**config.mk**
```make
export PLATFORM = asap7
export DESIGN_NAME = led_status_seq
export DESIGN_NICKNAME = d
export VERILOG_FILES = /design/src/rtl/led_status_seq.sv
export SDC_FILE = /design/constraint.sdc
export NUM_CORES = 1
export LEC_CHECK = 0
export BUFFER_PORTS_ARGS = -buffer_cell BUFx4_ASAP7_75t_R
export CELL_PAD_IN_SITES_DETAIL_PLACEMENT = 1
export CELL_PAD_IN_SITES_GLOBAL_PLACEMENT = 1
export CORE_ASPECT_RATIO = 0.5
export CORE_MARGIN = 2
export CORE_UTILIZATION = 44
export CORNER = TC
export DETAILED_ROUTE_END_ITERATION = 8
export PLACE_DENSITY_LB_ADDON = 0.1
export SKIP_LAST_GASP = 1
export SLEW_MARGIN = 20
export SYNTH_ARGS = -nofsm -noshare
export SYNTH_HDL_FRONTEND = slang
export SYNTH_SLANG_ARGS = --single-unit
```
**constraint.sdc**
```tcl
# times in ps, capacitances in fF
create_clock -name clk -period 350 [get_ports clk]
set_input_delay 70 -clock clk [delete_from_list [all_inputs] [get_ports clk]]
set_output_delay 70 -clock clk [all_outputs]
set_load 5 [all_outputs]
```
**src/rtl/led_status_seq.sv**
```systemverilog
// -----------------------------------------------------------------------------
// led_status_seq
//
// Blinks a 4-bit fault code on a single LED-request line. A code of N gives
// bursts of N on/off blinks, and a dark gap follows each burst. A free-running
// prescaler makes one timing tick every TICK_DIV clocks. Each phase lasts a
// whole number of ticks.
//
// Ports
//   clk         in   single clock, rising edge
//   reset       in   synchronous, active-high reset
//   code_in     in   [3:0] blink code, 0 = no fault, 1..15 = blinks per burst
//   code_load   in   one-cycle strobe that samples code_in
//   status      out  registered LED-on request (high only in ON)
//   busy        out  registered, high whenever the sequencer is not IDLE
//   code_active out  [3:0] registered code currently being blinked, 0 in IDLE
//
// Configuration macro
//   LED_STATUS_SEQ_REPEAT_EN  defined: when no new code is pending at the end
//                             of a gap, the same code repeats indefinitely.
//                             undefined (default): one burst per load, then
//                             the sequencer returns to IDLE.
// -----------------------------------------------------------------------------
module led_status_seq #(
    parameter int TICK_DIV  = 1_000_000,
    parameter int ON_TICKS  = 20,
    parameter int OFF_TICKS = 20,
    parameter int GAP_TICKS = 100
) (
    input  logic       clk,
    input  logic       reset,
    input  logic [3:0] code_in,
    input  logic       code_load,
    output logic       status,
    output logic       busy,
    output logic [3:0] code_active
);

    localparam int MAX_OO    = (ON_TICKS > OFF_TICKS) ? ON_TICKS : OFF_TICKS;
    localparam int MAX_TICKS = (MAX_OO > GAP_TICKS) ? MAX_OO : GAP_TICKS;
    localparam int PH_W      = $clog2(MAX_TICKS) + 1;
    localparam int PS_W      = $clog2(TICK_DIV);

    localparam logic [PS_W-1:0] PS_LAST  = PS_W'(TICK_DIV - 1);
    localparam logic [PH_W-1:0] ON_LAST  = PH_W'(ON_TICKS - 1);
    localparam logic [PH_W-1:0] OFF_LAST = PH_W'(OFF_TICKS - 1);
    localparam logic [PH_W-1:0] GAP_LAST = PH_W'(GAP_TICKS - 1);

    typedef enum logic [1:0] {
        IDLE = 2'd0,
        ON   = 2'd1,
        OFF  = 2'd2,
        GAP  = 2'd3
    } state_t;

    state_t            r_state;
    logic [PS_W-1:0]   r_presc;
    logic [PH_W-1:0]   r_phase;
    logic [3:0]        r_blinks;
    logic [3:0]        r_code;
    logic [3:0]        r_pend;
    logic              r_pend_valid;
    logic              r_status;
    logic              r_busy;

    state_t            w_next_state;
    logic [3:0]        w_next_code;
    logic [3:0]        w_next_blinks;
    logic [3:0]        w_blinks_inc;
    logic [3:0]        w_gap_sel;
    logic              w_tick;
    logic              w_phase_end;
    logic              w_phase_clr;
    logic              w_presc_clr;
    logic              w_pend_take;

    assign w_tick = (r_presc == PS_LAST);

    // The blink counter saturates rather than wrapping. It can never pass 15
    // anyway, because the burst ends when it equals the (<=15) active code.
    assign w_blinks_inc = (r_blinks == 4'hF) ? r_blinks : r_blinks + 4'd1;

    always_comb begin
        w_phase_end = 1'b0;
        case (r_state)
            ON:      w_phase_end = w_tick && (r_phase == ON_LAST);
            OFF:     w_phase_end = w_tick && (r_phase == OFF_LAST);
            GAP:     w_phase_end = w_tick && (r_phase == GAP_LAST);
            default: w_phase_end = 1'b0;
        endcase
    end

    // Pick the code for the next burst at gap end. A load in that same cycle
    // takes precedence over anything still pending.
    always_comb begin
        w_gap_sel = 4'd0;
        if (code_load) begin
            w_gap_sel = code_in;
        end else if (r_pend_valid) begin
            w_gap_sel = r_pend;
        end else begin
`ifdef LED_STATUS_SEQ_REPEAT_EN
            w_gap_sel = r_code;
`else
            w_gap_sel = 4'd0;
`endif
        end
    end

    // NOTE: every signal written here gets a default first, so no path can
    // leave one unassigned and infer a latch.
    always_comb begin
        w_next_state  = r_state;
        w_next_code   = r_code;
        w_next_blinks = r_blinks;
        w_phase_clr   = (r_state == IDLE);
        w_presc_clr   = 1'b0;
        w_pend_take   = 1'b0;

        case (r_state)
            IDLE: begin
                if (code_load && (code_in != 4'd0)) begin
                    w_next_state  = ON;
                    w_next_code   = code_in;
                    w_next_blinks = 4'd0;
                    // Re-align the tick grid so the first ON is full length.
                    w_presc_clr   = 1'b1;
                end
            end
            ON: begin
                if (w_phase_end) begin
                    w_phase_clr   = 1'b1;
                    w_next_blinks = w_blinks_inc;
                    w_next_state  = (w_blinks_inc == r_code) ? GAP : OFF;
                end
            end
            OFF: begin
                if (w_phase_end) begin
                    w_phase_clr  = 1'b1;
                    w_next_state = ON;
                end
            end
            GAP: begin
                if (w_phase_end) begin
                    w_phase_clr   = 1'b1;
                    w_next_blinks = 4'd0;
                    w_pend_take   = 1'b1;
                    w_next_code   = w_gap_sel;
                    w_next_state  = (w_gap_sel == 4'd0) ? IDLE : ON;
                end
            end
            default: begin
                w_next_state = IDLE;
                w_next_code  = 4'd0;
            end
        endcase
    end

    // NOTE: sequential state is assigned with non-blocking (<=) so that every
    // register samples the values present before the edge.
    always_ff @(posedge clk) begin
        if (reset) begin
            r_state  <= IDLE;
            r_code   <= 4'd0;
            r_blinks <= 4'd0;
            r_status <= 1'b0;
            r_busy   <= 1'b0;
        end else begin
            r_state  <= w_next_state;
            r_code   <= w_next_code;
            r_blinks <= w_next_blinks;
            r_status <= (w_next_state == ON);
            r_busy   <= (w_next_state != IDLE);
        end
    end

    always_ff @(posedge clk) begin
        if (reset || w_presc_clr) begin
            r_presc <= '0;
        end else if (w_tick) begin
            r_presc <= '0;
        end else begin
            r_presc <= r_presc + PS_W'(1);
        end
    end

    always_ff @(posedge clk) begin
        if (reset || w_phase_clr) begin
            r_phase <= '0;
        end else if (w_tick) begin
            r_phase <= r_phase + PH_W'(1);
        end
    end

    // Loads that arrive while a burst is running are parked here. The last
    // one wins, and it is consumed only at gap end, so a burst is never cut short.
    always_ff @(posedge clk) begin
        if (reset) begin
            r_pend       <= 4'd0;
            r_pend_valid <= 1'b0;
        end else if (w_pend_take) begin
            r_pend_valid <= 1'b0;
        end else if (code_load && (r_state != IDLE)) begin
            r_pend       <= code_in;
            r_pend_valid <= 1'b1;
        end
    end

    assign status      = r_status;
    assign busy        = r_busy;
    assign code_active = r_code;

endmodule
```
==> results of run 1 <==
[sequential cells by signal, summed over array words and instances, names as in the netlist]
| signal | count |
|---|---|
| r_pend_valid | 1 |
| status | 1 |
| busy | 1 |
| r_pend | 4 |
| r_blinks | 4 |
| r_phase | 8 |
| r_state | 2 |
| r_presc | 20 |
| code_active | 4 |
[Yosys cell counts]
master and instances:
XNOR2x2_ASAP7_75t_R 4, BUFx6f_ASAP7_75t_R 1, OAI21x1_ASAP7_75t_R 12, OA31x2_ASAP7_75t_R 1, XOR2x2_ASAP7_75t_R 3, NOR2x1_ASAP7_75t_R 7
OA211x2_ASAP7_75t_R 9, INVx1_ASAP7_75t_R 31, DFFHQNx1_ASAP7_75t_R 45, AND2x2_ASAP7_75t_R 8, OR5x2_ASAP7_75t_R 1, NAND2x1_ASAP7_75t_R 26
OR4x1_ASAP7_75t_R 14, OR5x1_ASAP7_75t_R 5, AOI21x1_ASAP7_75t_R 7, XNOR2x1_ASAP7_75t_R 1, AOI211x1_ASAP7_75t_R 5, AO21x1_ASAP7_75t_R 3
AND3x1_ASAP7_75t_R 28, BUFx2_ASAP7_75t_R 9, AND3x2_ASAP7_75t_R 1, AND5x1_ASAP7_75t_R 2, OR3x1_ASAP7_75t_R 21, OA21x2_ASAP7_75t_R 14
AND4x1_ASAP7_75t_R 2, OR2x2_ASAP7_75t_R 10
[through the flow]
| step | power [mW] | utilization | TNS [ps] |
|---|---|---|---|
| 5_1_grt | 0.324 | 0.520 | -0.381 |
| 6_report | 0.315 | 0.520 | 0 |
| 3_5_place_dp | 0.212 | 0.505 | 0 |
| 3_3_place_gp | 0.211 | 0.505 | 0 |
| 2_1_floorplan | 0.202 | - | -113 |
| 4_1_cts | 0.318 | 0.520 | 0 |
[path summary, 6_finish.rpt]
| kind | cells after the start | slack (ps) | startpoint | endpoint |
|---|---|---|---|---|
| worst max register to register | 7 | 11 | r_presc[3] | r_presc[19] |
| worst min-delay path | 2 | 35 | reset | status |
| worst max-delay path | 7 | 11 | r_presc[3] | r_presc[19] |
| worst min register to register | 2 | 69 | code_active[3] | code_active[3] |
[critical path: stages (launching register included)]
cell and delay [ps]:
DFFHQNx1_ASAP7_75t_R 56, OR5x1_ASAP7_75t_R 53, BUFx3_ASAP7_75t_R 25, OR4x1_ASAP7_75t_R 41
OR5x1_ASAP7_75t_R 52, OR4x1_ASAP7_75t_R 45, XOR2x2_ASAP7_75t_R 36, AND2x2_ASAP7_75t_R 19
[where the power goes]
part / total, mW / internal [mW] / switching, mW
sequential: 0.161 / 0.157 / 0.00389
clock: 0.110 / 0.0599 / 0.0502
combinational: 0.0436 / 0.0203 / 0.0233
[routing by layer]
| metal | up-vias | routed length, um | GRT usage |
|---|---|---|---|
| M1 | 987 | - | - |
| M2 | 1319 | 275 | 0.104 |
| M3 | 79 | 290 | 0.0921 |
| M4 | 16 | 37 | 0.0207 |
| M5 | 0 | 12 | 0.0112 |
| M6 | 0 | 0 | 0 |
| M7 | - | 0 | 0 |
[kinds of logic (layout without fill, tap and decap cells)]
logic type,after synthesis,after routing,share of synthesized area
flip-flops,45,45,0.385
AND/OR/NAND/NOR,125,125,0.336
AO/OA/AOI/OAI,51,51,0.178
XOR/XNOR,8,8,0.0381
buffers and inverters,41,66,0.0634
[layout make-up]
class	count	share of cell area
multi-input cells	184	0.492
inverters	31	0.0355
repair buffers	27	0.0665
clock buffers	8	0.0286
flip-flops and latches	45	0.344
well taps	44	0.0336
==> load_flow_metrics.sql, run 1 <==
INSERT INTO impl_metrics (metric_group, metric, value, unit) VALUES
('pwr', 'irDropWorstVdd', '0.00343', 'V'),
('timing', 'slew_headroom', '0.783', ''),
('place', 'place_worst_setup_slack', '8.81', 'ps'),
('place', 'dp_hpwl', '475', 'um'),
('worst_setup_path', 'worst_setup_path_end_kind', 'register', ''),
('global_route', 'grt_pass1_wl', '1030', 'um'),
('logic_synthesis', 'synth_area', '34.1', 'um2'),
('detailed_routing', 'vias', '2401', ''),
('worst_setup_path', 'critical_path_class', 'register to register', ''),
('logic_synthesis', 'synth-warning-count', '1', ''),
('place', 'dp.cells', '331', ''),
('global_route', 'grt_overflow', '0', ''),
('logic_synthesis', 'syn-instance-count', '270', ''),
('final_layout', 'finalInstanceArea', '38.2', 'um2'),
('floorplan', 'coreArea', '73.5', 'um2'),
('timing', 'report.final.hold_viol_count', '0', ''),
('global_route', 'via_count_of_the_first_global_routing_pass', '2323', ''),
('logic_synthesis', 'yosys.area.top_type', 'DFFHQNx1_ASAP7_75t_R', ''),
('detailed_routing', 'drt_drc_violations_left', '0', ''),
('clock_tree', 'cts_inserted_buffers', '5', ''),
('floorplan', 'die_area', '168', 'um2'),
('worst_setup_path', 'cp_max_fo', '5', ''),
('global_route', 'grt_start_max_net_pins', '21', ''),
('final_layout', 'layout-drive-gt1-share', '0.292', ''),
('pwr', 'pwr_density_cell', '8260', 'mW/mm2'),
('timing', 'finalCritPeriodShare', '0.970', ''),
('detailed_routing', 'number_of_detailed_route_iterations_in_the_first_pass', '2', ''),
('clock_tree', 'clock_tree.htree_level_count', '2', ''),
('logic_synthesis', 'ys_seq_area_frac', '0.385', ''),
('detailed_routing', 'via_per_instance_ratio', '7.08', ''),
('timing', 'fmax', '2950', 'MHz'),
('final_layout', 'multi_input_comb_area', '18.8', 'um2'),
('clock_tree', 'clk-insertion-delay-late', '58', 'ps'),
('final_layout', 'final-instance-count-excl-fill', '339', ''),
('timing', 'period_minus_slack', '339', 'ps'),
('timing', 'clock-skew-final', '3.37', 'ps'),
('outcome', 'run_status', 'finished clean', ''),
('timing', 'worst-slew-pin-transition', '69.6', 'ps'),
('final_layout', 'area_growth_syn_to_layout', '12.1', '%'),
('pwr', 'p_leak', '35.2', 'nW'),
('min_path', 'min_path_type', 'input port to register', ''),
('final_layout', 'diode_insertion_count_for_antenna_repair', '0', ''),
('floorplan', 'io-pin-count', '13', ''),
('timing', 'final_count_of_negative_setup_slack_endpoints', '0', ''),
('place', 'gp_congestion', '0.560', ''),
('timing', 'rsz0062_at_grt', 'true', ''),
('run', 'drv_cap', '0', ''),
('timing', 'final.setup.worst_slack', '10.6', 'ps'),
('detailed_routing', 'post_route_ant_nets', '0', ''),
('final_layout', 'commonest_non_fill_non_tap_cells_in_the_layout', 'DFFHQNx1_ASAP7_75t_R (45), INVx1_ASAP7_75t_R (31), AND3x1_ASAP7_75t_R (28), NAND2x1_ASAP7_75t_R (26), OR3x1_ASAP7_75t_R (21)', ''),
('logic_synthesis', 'yosys.cell_types.count', '26', ''),
('final_layout', 'final_nets', '301', ''),
('clock_tree', 'cts.clk_slew.worst_paths', '26', 'ps'),
('timing', 'whs', '34.8', 'ps'),
('detailed_routing', 'routed_wire_length_per_instance', '1.82', 'um'),
('final_layout', 'leading_cell_type_in_the_layout_fill_and_taps_excluded', 'DFFHQNx1_ASAP7_75t_R', ''),
('clock_tree', 'clockRootBuffer', 'BUFx4_ASAP7_75t_R', ''),
('worst_setup_path', 'worstPathRequired', '397', 'ps'),
('logic_synthesis', 'synthesis.area_per_instance', '0.126', 'um2'),
('floorplan', 'floorplan.rows', '22', ''),
('floorplan', 'die_h', '10.2', 'um'),
('global_route', 'gr-usage-all-layers', '0.0470', ''),
('place', 'post_dp_cell_area', '37.1', 'um2'),
('clock_tree', 'cts-resized-gates', '0', ''),
('detailed_routing', 'drt_iter0_markers', '53', ''),
('logic_synthesis', 'postSynthNetCount', '277', ''),
('place', 'portBuffers', '12', ''),
('detailed_routing', 'drt-total-wl', '616', 'um'),
('timing', 'report.final.slew_viol_count', '0', ''),
('worst_setup_path', 'critPathArrivalTime', '386', 'ps'),
('logic_synthesis', 'synth_top_cell_area_share', '0.385', '');
(Power assumes the default switching activity.)
==> run 2, diff against run 1 <==
==> constraint.sdc (replaced) <==
# times in ps, capacitances in fF
create_clock -name clk -period 350 [get_ports clk]
set_input_delay 17.5 -clock clk [delete_from_list [all_inputs] [get_ports clk]]
set_output_delay 17.5 -clock clk [all_outputs]
set_load 5 [all_outputs]
==> run 2 against run 1 <==
Net effect:
- non-clock buffer count rose by 4
- via count rose by 1.3%
- first-iteration DRC count down 5.7%
- routed wire length grew 0.49%
- setup slack barely moved
- sequential share of layout area down 0.26 points
- sequential cell count is the same
- clock skew shrank 0.23 ps
- critical endpoint unchanged
==> load_flow_metrics.sql, run 2 (same netlist as run 1, synthesis figures left out) <==
INSERT INTO impl_metrics (metric_group, metric, value, unit) VALUES
('global_route', 'gr-usage-all-layers', '0.0470', ''),
('worst_setup_path', 'timing.rr.start', 'r_presc[3]', ''),
('place', 'dp.cells', '331', ''),
('worst_setup_path', 'terminus_of_the_critical_flop_to_flop_path', 'r_presc[19]', ''),
('worst_setup_path', 'critPathArrivalTime', '386', 'ps'),
('final_layout', 'largest_register', 'r_presc', ''),
('final_layout', 'diode_insertion_count_for_antenna_repair', '0', ''),
('detailed_routing', 'vias', '2433', ''),
('timing', 'period_minus_slack', '339', 'ps'),
('floorplan', 'io-pin-count', '13', ''),
('clock_tree', 'cts.clk_slew.worst_paths', '26', 'ps'),
('worst_setup_path', 'startpoint_type', 'register', ''),
('final_layout', 'leading_cell_type_in_the_layout_fill_and_taps_excluded', 'DFFHQNx1_ASAP7_75t_R', ''),
('worst_setup_path', 'worst_setup_path_end_kind', 'register', ''),
('place', 'gp_congestion', '0.560', ''),
('min_path', 'min_path_type', 'input port to register', ''),
('timing', 'clock-skew-final', '3.14', 'ps'),
('final_layout', 'final_nets', '305', ''),
('timing', 'report.final.slew_viol_count', '0', ''),
('final_layout', 'max_ffs_per_register', '20', ''),
('clock_tree', 'clock_tree.htree_level_count', '2', ''),
('final_layout', 'filler_cell_count', '499', ''),
('global_route', 'grt_start_max_net_pins', '21', ''),
('worst_setup_path', 'r2r_setup_slack', '11', 'ps'),
('clock_tree', 'cts_tree', 'done', ''),
('min_path', 'min-delay-start', 'code_in[2]', ''),
('global_route', 'grt_pass1_wl', '1040', 'um'),
('run', 'drv_cap', '0', ''),
('timing', 'slew_headroom', '0.781', ''),
('min_path', 'worst_hold_path.num_cells', '4', ''),
('final_layout', 'area_occupied_by_registers', '13.1', 'um2'),
('floorplan', 'initial_core_util', '0.464', ''),
('final_layout', 'registers_with_the_most_flip_flops', 'r_presc: 20 flops, r_phase: 8 flops', ''),
('min_path', 'holdPathEnd', 'code_active[2]', ''),
('final_layout', 'commonest_non_fill_non_tap_cells_in_the_layout', 'DFFHQNx1_ASAP7_75t_R (45), INVx1_ASAP7_75t_R (31), AND3x1_ASAP7_75t_R (28), NAND2x1_ASAP7_75t_R (26), OR3x1_ASAP7_75t_R (21)', ''),
('place', 'portBuffers', '12', ''),
('timing', 'final_count_of_negative_setup_slack_endpoints', '0', ''),
('global_route', 'grt_overflow', '0', ''),
('detailed_routing', 'drt_iter0_markers', '50', ''),
('clock_tree', 'clock_tree.buffer_depth', '2', ''),
('detailed_routing', 'post_route_ant_nets', '0', ''),
('floorplan', 'coreArea', '73.5', 'um2'),
('timing', 'finalCritPeriodShare', '0.970', ''),
('final_layout', 'multi_input_comb_area', '18.8', 'um2'),
('clock_tree', 'post-cts-setup-buffers', '0', ''),
('floorplan', 'die_h', '10.2', 'um'),
('detailed_routing', 'via_per_instance_ratio', '7.09', ''),
('clock_tree', 'clk-insertion-delay-late', '58', 'ps'),
('worst_setup_path', 'worst_r2r_path_depth', '7', ''),
('detailed_routing', 'drt-total-wl', '619', 'um'),
('detailed_routing', 'routed_wire_length_per_instance', '1.80', 'um'),
('worst_setup_path', 'critical_path_class', 'register to register', ''),
('detailed_routing', 'number_of_detailed_route_iterations_in_the_first_pass', '2', ''),
('detailed_routing', 'drt_drc_violations_left', '0', ''),
('final_layout', 'area_growth_syn_to_layout', '12.9', '%'),
('worst_setup_path', 'cp_max_fo', '5', ''),
('pwr', 'pwr_density_cell', '8220', 'mW/mm2'),
('pwr', 'p_leak', '35.5', 'nW'),
('floorplan', 'die_area', '168', 'um2'),
('place', 'dp_hpwl', '475', 'um'),
('pwr', 'post-layout-total-power', '0.316', 'mW'),
('pwr', 'irDropWorstVdd', '0.00344', 'V'),
('timing', 'worst-slew-pin-transition', '70.1', 'ps'),
('outcome', 'run_status', 'finished clean', ''),
('final_layout', 'layout-drive-gt1-share', '0.301', ''),
('final_layout', 'final-instance-count-excl-fill', '343', ''),
('final_layout', 'finish.utilization', '0.524', ''),
('clock_tree', 'cts-resized-gates', '0', ''),
('floorplan', 'die_w', '16.4', 'um'),
('timing', 'whs', '11.8', 'ps'),
('floorplan', 'floorplan.rows', '22', ''),
('global_route', 'via_count_of_the_first_global_routing_pass', '2326', ''),
('clock_tree', 'clockRootBuffer', 'BUFx4_ASAP7_75t_R', ''),
('clock_tree', 'numClockSinks', '45', ''),
('clock_tree', 'cts_inserted_buffers', '5', ''),
('timing', 'fmax', '2950', 'MHz'),
('timing', 'rsz0062_at_grt', 'true', ''),
('timing', 'report.final.hold_viol_count', '0', ''),
('timing', 'tns', '0', 'ps'),
('worst_setup_path', 'worstPathRequired', '397', 'ps');
run 2: metrics by stage:
stage          area, um2  setup slack (ps)
2_1_floorplan       34.1             -21.0
3_3_place_gp        37.1              10.6
3_5_place_dp        37.1              8.81
4_1_cts             38.5              8.06
5_1_grt             38.5            -0.381
6_report            38.5              10.7
run 2: layer usage:
metal  track usage  up-vias  routed length, um
M6               0        0                  0
M2           0.104     1342                277
M3          0.0919       80                292
M7               0        -                  0
M4          0.0207       16                 36
M5          0.0112        0                 12
M1               -      995                  -
run 2: final cells by class:
cell class	count	area share
clock buffer	8	0.0284
inverter	31	0.0353
multi-input combinational	184	0.488
sequential	45	0.341
tap	44	0.0334
timing repair buffer	31	0.0735
run 2: worst max-delay path, stage by stage, from the launching register on:
cell and delay [ps]:
DFFHQNx1_ASAP7_75t_R 56, OR5x1_ASAP7_75t_R 53, BUFx3_ASAP7_75t_R 25, OR4x1_ASAP7_75t_R 41
OR5x1_ASAP7_75t_R 52, OR4x1_ASAP7_75t_R 45, XOR2x2_ASAP7_75t_R 36, AND2x2_ASAP7_75t_R 19
run 2: power breakdown:
part	switching [mW]	leakage (nW)	internal (mW)
combinational	0.0235	24.1	0.0209
clock	0.0504	1.45	0.0599
sequential	0.00391	9.93	0.157
run 2: worst max path at each step:
| stage | endpoint | slack, ps | start |
|---|---|---|---|
| floorplan | r_phase[7] | -21 | r_presc[0] |
| global placement | r_phase[7] | 11 | r_presc[4] |
| detailed placement | r_phase[7] | 9 | r_presc[16] |
| CTS | r_presc[19] | 8 | r_presc[4] |
| global route | r_presc[19] | -0.4 | r_presc[4] |
| finish | r_presc[19] | 11 | r_presc[3] |
run 2: timing repair:
| item | in CTS | in global routing |
|---|---|---|
| setup endpoints to repair | 0 | 3 |
| hold endpoints to repair | 8 | 0 |
| hold buffers | 4 | 0 |
